File: config.mk
export PLATFORM = ihp-sg13g2
export DESIGN_NAME = demux_1to16_seq
export DESIGN_NICKNAME = d
export VERILOG_FILES = /design/src/rtl/demux_1to16_seq.sv
export SDC_FILE = /design/constraint.sdc
export NUM_CORES = 1
export LEC_CHECK = 0
export ABC_AREA = 1
export BUFFER_PORTS_ARGS = -buffer_cell sg13g2_buf_2
export CAP_MARGIN = 10
export CORE_UTILIZATION = 45
export CTS_BUF_LIST = sg13g2_buf_16
export DETAILED_ROUTE_END_ITERATION = 10
export PLACE_DENSITY = 0.75
export SETUP_SLACK_MARGIN = 0.05
export SLEW_MARGIN = 20
export SYNTH_ARGS = -nofsm -noshare
export SYNTH_HDL_FRONTEND = slang
export SYNTH_SLANG_ARGS = --single-unit
File: constraint.sdc
create_clock -name clk -period 1.95 [get_ports clk]
set_input_delay 0.0975 -clock clk [delete_from_list [all_inputs] [get_ports clk]]
set_output_delay 0.0975 -clock clk [all_outputs]
set_load 0.005 [all_outputs]
File: src/rtl/demux_1to16_seq.sv
// demux_1to16_seq
//   Registered 1-to-16 demultiplexer. A width-bit word on `i` is routed,
//   one cycle later, into one of sixteen held channel registers o0..o15.
//   The target is either `sel` (auto = 0) or an internal round-robin
//   pointer `ptr` (auto = 1). Each channel update raises a one-cycle strobe
//   on vld[k]. An auto-mode write to channel 15 wraps the pointer and
//   raises a one-cycle frame_done pulse.
//
// Build option:
//   DEMUX_ZERO_UNSEL_EN  defined  : every accept clears all non-target channels
//                        undefined: non-target channels hold (latching distributor)
//
// Ports:
//   clk         in   clock, all state on rising edge
//   rst_n       in   synchronous active-low reset
//   i           in   [width]   data word
//   in_valid    in   word on i is accepted this cycle
//   sel         in   [swidth]  explicit target when auto = 0
//   auto        in   1: target = ptr, 0: target = sel
//   ptr_clr     in   synchronous clear of ptr
//   o0..o15     out  [width]   channel registers
//   vld         out  [16]      one-hot per-channel update strobe
//   ptr         out  [swidth]  round-robin pointer
//   frame_done  out  pulse when an auto write to channel 15 wraps ptr
module demux_1to16_seq #(
  parameter int width  = 4,
  parameter int swidth = 4
) (
  input  logic              clk,
  input  logic              rst_n,
  input  logic [width-1:0]  i,
  input  logic              in_valid,
  input  logic [swidth-1:0] sel,
  input  logic              auto,
  input  logic              ptr_clr,
  output logic [width-1:0]  o0,
  output logic [width-1:0]  o1,
  output logic [width-1:0]  o2,
  output logic [width-1:0]  o3,
  output logic [width-1:0]  o4,
  output logic [width-1:0]  o5,
  output logic [width-1:0]  o6,
  output logic [width-1:0]  o7,
  output logic [width-1:0]  o8,
  output logic [width-1:0]  o9,
  output logic [width-1:0]  o10,
  output logic [width-1:0]  o11,
  output logic [width-1:0]  o12,
  output logic [width-1:0]  o13,
  output logic [width-1:0]  o14,
  output logic [width-1:0]  o15,
  output logic [15:0]       vld,
  output logic [swidth-1:0] ptr,
  output logic              frame_done
);

  localparam int unsigned NCH = 16;

  logic [width-1:0]  ch_q [NCH];
  logic [width-1:0]  ch_d [NCH];
  logic [15:0]       vld_q, vld_d;
  logic [swidth-1:0] ptr_q, ptr_d;
  logic              fd_q, fd_d;

  logic [swidth-1:0] tgt;
  logic              auto_acc;

  // In auto mode a same-cycle clear redirects the word to channel 0, so the
  // clear and the write combine into a single pointer step from 0.
  always_comb begin
    tgt      = auto ? (ptr_clr ? '0 : ptr_q) : sel;
    auto_acc = in_valid & auto;
  end

  always_comb begin
    ch_d  = ch_q;
    vld_d = '0;
    ptr_d = ptr_q;
    fd_d  = 1'b0;

    if (in_valid) begin
      for (int unsigned k = 0; k < NCH; k++) begin
        if (tgt == swidth'(k)) begin
          ch_d[k] = i;
        end else begin
`ifdef DEMUX_ZERO_UNSEL_EN
          ch_d[k] = '0;
`else
          ch_d[k] = ch_q[k];
`endif
        end
      end
      vld_d = 16'(1) << tgt;
    end

    if (auto_acc) begin
      ptr_d = tgt + swidth'(1);
      fd_d  = (tgt == '1);
    end else if (ptr_clr) begin
      ptr_d = '0;
    end
  end

  always_ff @(posedge clk) begin
    if (!rst_n) begin
      ch_q  <= '{default: '0};
      vld_q <= '0;
      ptr_q <= '0;
      fd_q  <= 1'b0;
    end else begin
      ch_q  <= ch_d;
      vld_q <= vld_d;
      ptr_q <= ptr_d;
      fd_q  <= fd_d;
    end
  end

  always_comb begin
    o0  = ch_q[0];
    o1  = ch_q[1];
    o2  = ch_q[2];
    o3  = ch_q[3];
    o4  = ch_q[4];
    o5  = ch_q[5];
    o6  = ch_q[6];
    o7  = ch_q[7];
    o8  = ch_q[8];
    o9  = ch_q[9];
    o10 = ch_q[10];
    o11 = ch_q[11];
    o12 = ch_q[12];
    o13 = ch_q[13];
    o14 = ch_q[14];
    o15 = ch_q[15];
    vld        = vld_q;
    ptr        = ptr_q;
    frame_done = fd_q;
  end

endmodule

==> results of run 1 <==
## worst max-delay path, stage by stage (launching register included)
cell	delay [ps]
dfrbpq_1	200
nand3_1	120
nand2_2	90
nand2_2	120
nor2_2	210
buf_2	180
buf_1	180
nand3_1	100
nand2_1	50
nor2_1	40
## layout make-up
cell class / instances / area, um2
inverter: 15 / 92.5
multi-input combinational: 327 / 2710
tie: 85 / 617
clock inverter: 11 / 59.9
timing repair buffer: 149 / 1260
clock buffer: 17 / 771
fill: 871 / 6130
sequential: 85 / 4160
## cells by family after synthesis
group | count (synthesis) | synth area share
other | 1 | 0.000994
buffers and inverters | 50 | 0.0567
AO/OA/AOI/OAI | 71 | 0.0882
AND/OR/NAND/NOR | 256 | 0.284
flip-flops | 85 | 0.570
## cells in the final DEF, fill, tap and decap left out
master / count
nand2_1: 86
o21ai_1: 4
buf_2: 98
buf_1: 51
a21oi_1: 67
and3_1: 1
buf_16: 17
nand2_2: 5
inv_4: 1
tiehi: 85
nor3_1: 10
nor3_2: 1
inv_2: 3
nand3_1: 66
nor2b_1: 1
nand2b_1: 4
inv_1: 22
nor2_1: 73
dfrbpq_1: 85
nor2_2: 9
## layer usage
layer / vias up / track usage / share of wire
Metal5: - / 0 / 0
Metal3: 63 / 0.118 / 0.41
Metal1: 1942 / - / -
Metal4: 0 / 0 / 0.028
Metal2: 1567 / 0.220 / 0.57
## through the flow
stage / power [mW] / setup slack [ps] / hold WS [ps] / util / cells
6_report: 4.50 / 534 / 86.1 / 0.612 / 689
5_1_grt: 4.63 / 385 / 87.5 / 0.612 / 689
4_1_cts: 4.53 / 562 / 73.3 / 0.612 / 689
3_5_place_dp: 2.68 / 541 / 279 / 0.560 / 661
3_3_place_gp: 2.68 / 578 / 277 / 0.560 / 661
2_1_floorplan: 2.60 / 930 / 197 / - / 547
## flip-flops by register name, indices dropped and copies added, names as in the netlist
signal,count
o15,4
o3,4
o11,4
o12,4
ptr,4
vld,16
frame_done,1
o13,4
o10,4
o5,4
o4,4
o9,4
o1,4
o14,4
o0,4
o2,4
o7,4
o6,4
o8,4
## power breakdown
group	switching, mW	internal [mW]
combinational	0.168	0.0772
clock	0.558	1.27
sequential	0.0125	2.41
total	0.738	3.76
## worst paths after layout
kind              startpoint  endpoint  slack [ps]  cells after the start
setup / recovery      ptr[0]     o5[0]         530                      9
hold / removal          i[0]    o15[0]          90                      3
setup reg to reg      ptr[0]     o5[0]         530                      9
hold reg to reg        o8[0]     o8[0]         280                      2
==> reports/results.ini, run 1 <==
[global_routing]
overflow=0
global_route_wire_length_before_repair_um=24500
grt_max_degree=17
number_of_global_route_vias_before_repair=3718
antenna_violations_before_repair=0
grtUsageTotal=0.0816

[routing]
route.detailed.drc=0
drt_pre_antenna_iters=4
via_count=3572
metal4WireLength_um=426
detail_route.wl_per_cell_um=22.3
detail_route.iter0.violations=145
metal3WireLength_um=6240
vias_cell=5.18
antenna_violating_nets_post_route=0
detailed_route_wl_um=15400
wl_metal2_um=8710

[critical_path]
cp_max_fo=8
worst-setup-path-type=register to register
worstPathArrival_ps=1510
sort_of_element_at_the_start_of_the_critical_path=register
critical_path.endpoint_type=register
worst_ep_required_time_ps=2050

[cts]
tritoncts_num_sinks=85
ctsHoldBuffers=0
postCtsSetupBuffers=0
cts_repair_resize_count=0
htree_levels=4
maximum_buffer_depth_of_the_clock_tree=2
numCtsBuffers=17
clkLatencyLatePin_ps=210
cell_at_the_root_of_the_clock_tree=buf_16
cts_tree=built
worst_setup_hold_path_clk_slew_ps=20

[placement]
routabilityCongestion=0.509
placed_cell_areas_um2=8850
port-buffer-count=97
hpwlAfterDp_um=11900

[floorplanning]
fp.dieArea_um2=26400
tap-cell-count=0
die-height_um=162
num_io_pins=98
floorplan.die.width_um=162
floorplan.rows=33
core_area_um2=15800
initial_utilization=0.462

[yosys]
syn_area_um2=7300
synthDominantAreaCellType=dfrbpq_1
dominantRegCellSynth=dfrbpq_1
portion_of_the_post_synthesis_area_used_by_sequential_elements=0.570
average_size_of_a_mapped_cell_um2=15.8
yosysUniqueCellTypes=21
syn_inst=463
synth.yosys.warnings=1
post_synth_top_area_share=0.570
ys_seq_elements=85
synth.most_common_cell=nand2_1
synth.cells.most_frequent=86 x nand2_1, 85 x dfrbpq_1, 73 x nor2_1
netlist_top_cells_area=dfrbpq_1 57%, nand2_1 8.6%, a21oi_1 8.3%, nand3_1 8.2%, nor2_1 7.3%

[status]
violated_checks=max-fanout violations
outcome=finished with violations

[final_layout]
finish.instance_area_um2=9680
flow.area_growth_from_synthesis_pct=32.6
layout-drive-gt1-share=0.194
nets=693
diodes=0

[timing]
rsz0062_at_grt=false
max_fanout_violation_count=1
slew_violations=0
fin_setup_tns_ps=0
tightest_slew_ps=271
max_clock_freq_mhz=706
final-hold-violation-count=0
period_minus_ws_final_ps=1420
finalSetupViolations=0
layout_worst_path_cycle_share=0.726
slew-limit-headroom=0.892
finalClockSkew_ps=6.37

[power]
p_leak_nw=430
power_density_nw_per_um2=465
vdd.ir_drop.worst_v=0.0147

[job]
maxCapViolCount=0

[min_path]
hold_path.class=primary input to register

No activity file was read; power rests on OpenSTA's default activity.
==> run 2, diff against run 1 <==
Clock period 1.95 ns to 1.4 ns, I/O delays scaled along.
==> run 2 against run 1 <==
  * The run still ends with max-fanout violations unresolved
  * Wire length is 0.86% higher
  * First-iteration DRC count grew 79%
  * Fmax rose by 15%
  * Worst hold slack got worse by 36 ps
==> reports/results.ini, run 2 (synthesis results as in run 1) <==
[final_layout]
diodes=0
final_core_utilization=0.621
most-common-layout-cells=111 x buf_2, 86 x nand2_1, 85 x dfrbpq_1, 85 x tiehi, 73 x nor2_1
commonest_non_fill_non_tap_cell_in_the_layout=buf_2
nets=705
layout-drive-gt1-share=0.214
largest_register_ffs=16
flow.area_growth_from_synthesis_pct=34.6

[timing]
fin_setup_tns_ps=0
slew_violations=0
slew-limit-headroom=0.863
max_clock_freq_mhz=813
rsz0062_at_grt=false
max_fanout_violation_count=1
final-hold-violation-count=0
fin_hold_ws_ps=50.4
layout_worst_path_cycle_share=0.879
period_minus_ws_final_ps=1230
final.setup.worst_slack_ps=170
finalSetupViolations=0
finalClockSkew_ps=4.08
tightest_slew_ps=345

[floorplanning]
die-height_um=162
floorplan.rows=33
tap-cell-count=0
floorplan.die.width_um=162
num_io_pins=98
core_area_um2=15800
initial_utilization=0.462
fp.dieArea_um2=26400

[critical_path]
crit_buf_inv=2
critical_path.endpoint_type=register
r2r-start=ptr[3]
beginning_of_the_critical_path=ptr[3]
worst_ep_required_time_ps=1480
critPathTopFamily=simple AND/OR/NAND/NOR gates
path_common_cell=nor2_2
worstPathCellList=inv_1 -> nor2_2 -> o21ai_1 -> nor2_2 -> buf_1 -> a21oi_1 -> nor2_1
critPathMaxStageDelay_ps=220
reg2regPathDepth=7
sort_of_element_at_the_start_of_the_critical_path=register
worst-setup-path-type=register to register
worstPathArrival_ps=1310
worstSetupPathDepth=7
cp_max_fo=8
critical-path-slowest-cell=nor2_2

[job]
maxCapViolCount=0

[power]
vdd.ir_drop.worst_v=0.0269
power_density_nw_per_um2=640
p_leak_nw=432

[placement]
hpwlAfterDp_um=11900
pre_cts_slack_ps=77.5
port-buffer-count=97
routabilityCongestion=0.498

[global_routing]
overflow=0
grt_max_degree=17
number_of_global_route_vias_before_repair=3753
global_route_wire_length_before_repair_um=24700
antenna_violations_before_repair=0
grtUsageTotal=0.0816

[routing]
vias_cell=5.34
detail_route.wl_per_cell_um=22.1
route.detailed.drc=0
antenna_violating_nets_post_route=0
detailed_route_wl_um=15500
via_count=3741
detail_route.iter0.violations=259
drt_pre_antenna_iters=4

[min_path]
hold_path.class=primary input to register
whs_path_depth=3
min-delay-start=i[3]

[cts]
maximum_buffer_depth_of_the_clock_tree=2
numCtsBuffers=17
tritoncts_num_sinks=85
cts_tree=built
ctsHoldBuffers=0
htree_levels=4
clkLatencyLatePin_ps=210
worst_setup_hold_path_clk_slew_ps=20
cell_at_the_root_of_the_clock_tree=buf_16

[status]
outcome=finished with violations
violated_checks=max-fanout violations

-- run 2: cell count changes in the layout (fill, tap and decap cells not counted), sizes merged --
| cell | before | now |
|---|---|---|
| buf | 166 | 178 |
-- run 2: final timing paths --
kind,to,slack [ps]
setup / recovery,o11[0],170
hold / removal,o15[3],50
setup reg to reg,o11[0],170
hold reg to reg,o8[0],280
-- run 2: per-stage QoR --
| step | instances | instance area, um2 | power (mW) |
|---|---|---|---|
| final | 701 | 9820 | 6.29 |
| after global routing | 701 | 9820 | 6.46 |
| after CTS | 696 | 9770 | 6.31 |
| after detailed placement | 668 | 8940 | 3.74 |
| after global placement | 668 | 8940 | 3.73 |
| after floorplan | 547 | 7910 | 3.62 |
-- run 2: report_power, final --
part,switching (mW),internal [mW]
combinational,0.240,0.117
sequential,0.0174,3.36
clock,0.782,1.77
total,1.04,5.25
-- run 2: worst register-to-register path, delay by kind of cell, from the launching register on --
family	cells	stage delay, ps
flops	1	180
buf+inv	2	240
simple gates	3	380
compound gates	2	310
-- run 2: what timing repair did --
action / in CTS / in global routing
resized for setup: 0 / 6
setup endpoints to repair: 0 / 27
setup buffers: 0 / 5
-- run 2: routing by layer --
metal,wire length [um],vias to the layer above,track usage
Metal1,-,1970,-
Metal2,8780,1669,0.218
Metal3,6320,98,0.120
Metal4,378,4,0
Metal5,30,-,0
-- run 2: cell type report --
| class | instances | area [um2] |
|---|---|---|
| clock inverter | 11 | 59.9 |
| tie | 85 | 617 |
| fill | 824 | 5990 |
| timing repair buffer | 161 | 1390 |
| sequential | 85 | 4160 |
| multi-input combinational | 327 | 2720 |
| inverter | 15 | 96.2 |
| clock buffer | 17 | 771 |
==> run 3, diff against run 2 <==
--- a/constraint.sdc
+++ b/constraint.sdc
@@ -3,2 +3,2 @@
 set_output_delay 0.07 -clock clk [all_outputs]
-set_load 0.005 [all_outputs]
+set_load 0.1 [all_outputs]
==> run 3 against run 2 <==
  * The run still ends with max-fanout violations unresolved
  * Highest routed layer is now Metal4
  * Clock power hardly changed
  * Clock-buffer cell count stayed put
  * Utilization is 0.47 points higher
  * Register-to-register slack hardly changed
==> reports/results.ini, run 3 (synthesis results as in run 1) <==
[power]
switching_share=0.186
power_density_nw_per_um2=654
p_comb_frac=0.084
share_seq_of_total_power=0.522
share_clk_of_total_power=0.394
p_leak_nw=424
vdd.ir_drop.worst_v=0.0101
switchingPower_mw=1.21
internal-power_mw=5.27

[floorplanning]
num_io_pins=98
floorplan.die.width_um=162
core_area_um2=15800
floorplan.rows=33
fp.dieArea_um2=26400
die-height_um=162
initial_utilization=0.462
tap-cell-count=0

[job]
maxCapViolCount=0

[status]
outcome=finished with violations
violated_checks=max-fanout violations

[routing]
detailed_route_wl_um=15500
wl_metal2_um=8580
detail_route.wl_per_cell_um=22.0
route.detailed.drc=0
metal3WireLength_um=6460
via_count=3688
detail_route.iter0.violations=219
vias_cell=5.24
antenna_violating_nets_post_route=0
drt_pre_antenna_iters=4
metal4WireLength_um=441

[timing]
fin_hold_ws_ps=46.5
final.setup.worst_slack_ps=162
layout_worst_path_cycle_share=0.884
finalSetupViolations=0
final-hold-violation-count=0
max_clock_freq_mhz=808
finalClockSkew_ps=3.90
tightest_slew_ps=391
fin_setup_tns_ps=0
max_fanout_violation_count=1
period_minus_ws_final_ps=1240
slew_violations=0
rsz0062_at_grt=false
slew-limit-headroom=0.844

[cts]
maximum_buffer_depth_of_the_clock_tree=2
cts_tree=built
cell_at_the_root_of_the_clock_tree=buf_16
ctsHoldBuffers=0
htree_levels=4
tritoncts_num_sinks=85
numCtsBuffers=17
worst_setup_hold_path_clk_slew_ps=30
clkLatencyLatePin_ps=210

[critical_path]
worst-setup-path-type=register to register
rrSetupSlack_ps=160
beginning_of_the_critical_path=ptr[2]
worst_ep_required_time_ps=1500
sort_of_element_at_the_start_of_the_critical_path=register
r2r-start=ptr[2]
critical_path.reg2reg.endpoint=o6[2]
cp_max_fo=8
reg2regPathDepth=10
critical_path.endpoint_type=register
worstPathArrival_ps=1330
critical_path.endpoint=o6[2]

[global_routing]
grtUsageTotal=0.0809
grt_max_degree=17
antenna_violations_before_repair=0
global_route_wire_length_before_repair_um=24200
number_of_global_route_vias_before_repair=3677
overflow=0

[final_layout]
largest_register_ffs=16
flow.area_growth_from_synthesis_pct=35.6
most-common-layout-cells=108 x buf_2, 86 x nand2_1, 85 x tiehi, 84 x dfrbpq_1, 73 x nor2_1
nets=708
layout-drive-gt1-share=0.214
commonest_non_fill_non_tap_cell_in_the_layout=buf_2
final_core_utilization=0.626
diodes=0

[placement]
routabilityCongestion=0.504
pre_cts_slack_ps=53.3
hpwlAfterDp_um=12000
port-buffer-count=97

[min_path]
hold_path.class=primary input to register

==> run 3: what timing repair did <==
action                                  CTS  global route
endpoints found under the setup margin    0            20
setup buffers                             0             6
resized for setup                         0             5
==> run 3: final cells by class <==
class                      count  area (um2)
inverter                      15        92.5
fill                         844        5910
multi-input combinational    327        2710
sequential                    85        4170
timing repair buffer         164        1480
clock inverter                11        59.9
clock buffer                  17         771
tie                           85         617
==> run 3: worst min-delay path by stage <==
stage / start / end / slack, ps / depth (start not counted)
after CTS: i[0] / o15[0] / 30 / 3
after global routing: i[0] / o15[0] / 40 / 3
final: i[0] / o15[0] / 50 / 3
after global placement: i[1] / o15[1] / 260 / 3
after floorplan: auto / frame_done / 170 / 2
after detailed placement: i[0] / o15[0] / 260 / 3
==> run 3: power groups by stage <==
stage / registers (mW) / clock network [mW] / logic [mW]
finish: 3.38 / 2.55 / 0.546
global route: 3.38 / 2.68 / 0.593
CTS: 3.38 / 2.59 / 0.537
detailed placement: 3.40 / 0 / 0.534
global placement: 3.40 / 0 / 0.524
floorplan: 3.57 / 0 / 0.221
==> run 3: stage by stage <==
stage	instances	total power, mW	area [um2]
after floorplan	547	3.79	7910
after global routing	704	6.65	9900
after detailed placement	670	3.94	9010
after global placement	670	3.92	9010
final	704	6.47	9900
after CTS	698	6.50	9840
==> run 3: worst max-delay path, cell delays in order, from the launching register on <==
cell and delay, ps:
dfrbpq_1 180, inv_2 30, nor2_2 60, nand2_1 60
nand2_1 120, inv_2 120, nor2_2 160, buf_1 180
nand3_1 110, nand2_1 60, nor2_1 40
==> run 3: routing by layer <==
metal / track usage / part of all wire / vias to the layer above
Metal5: 0 / 0 / -
Metal4: 0.00120 / 0.028 / 0
Metal3: 0.119 / 0.42 / 82
Metal2: 0.215 / 0.55 / 1628
Metal1: - / - / 1978
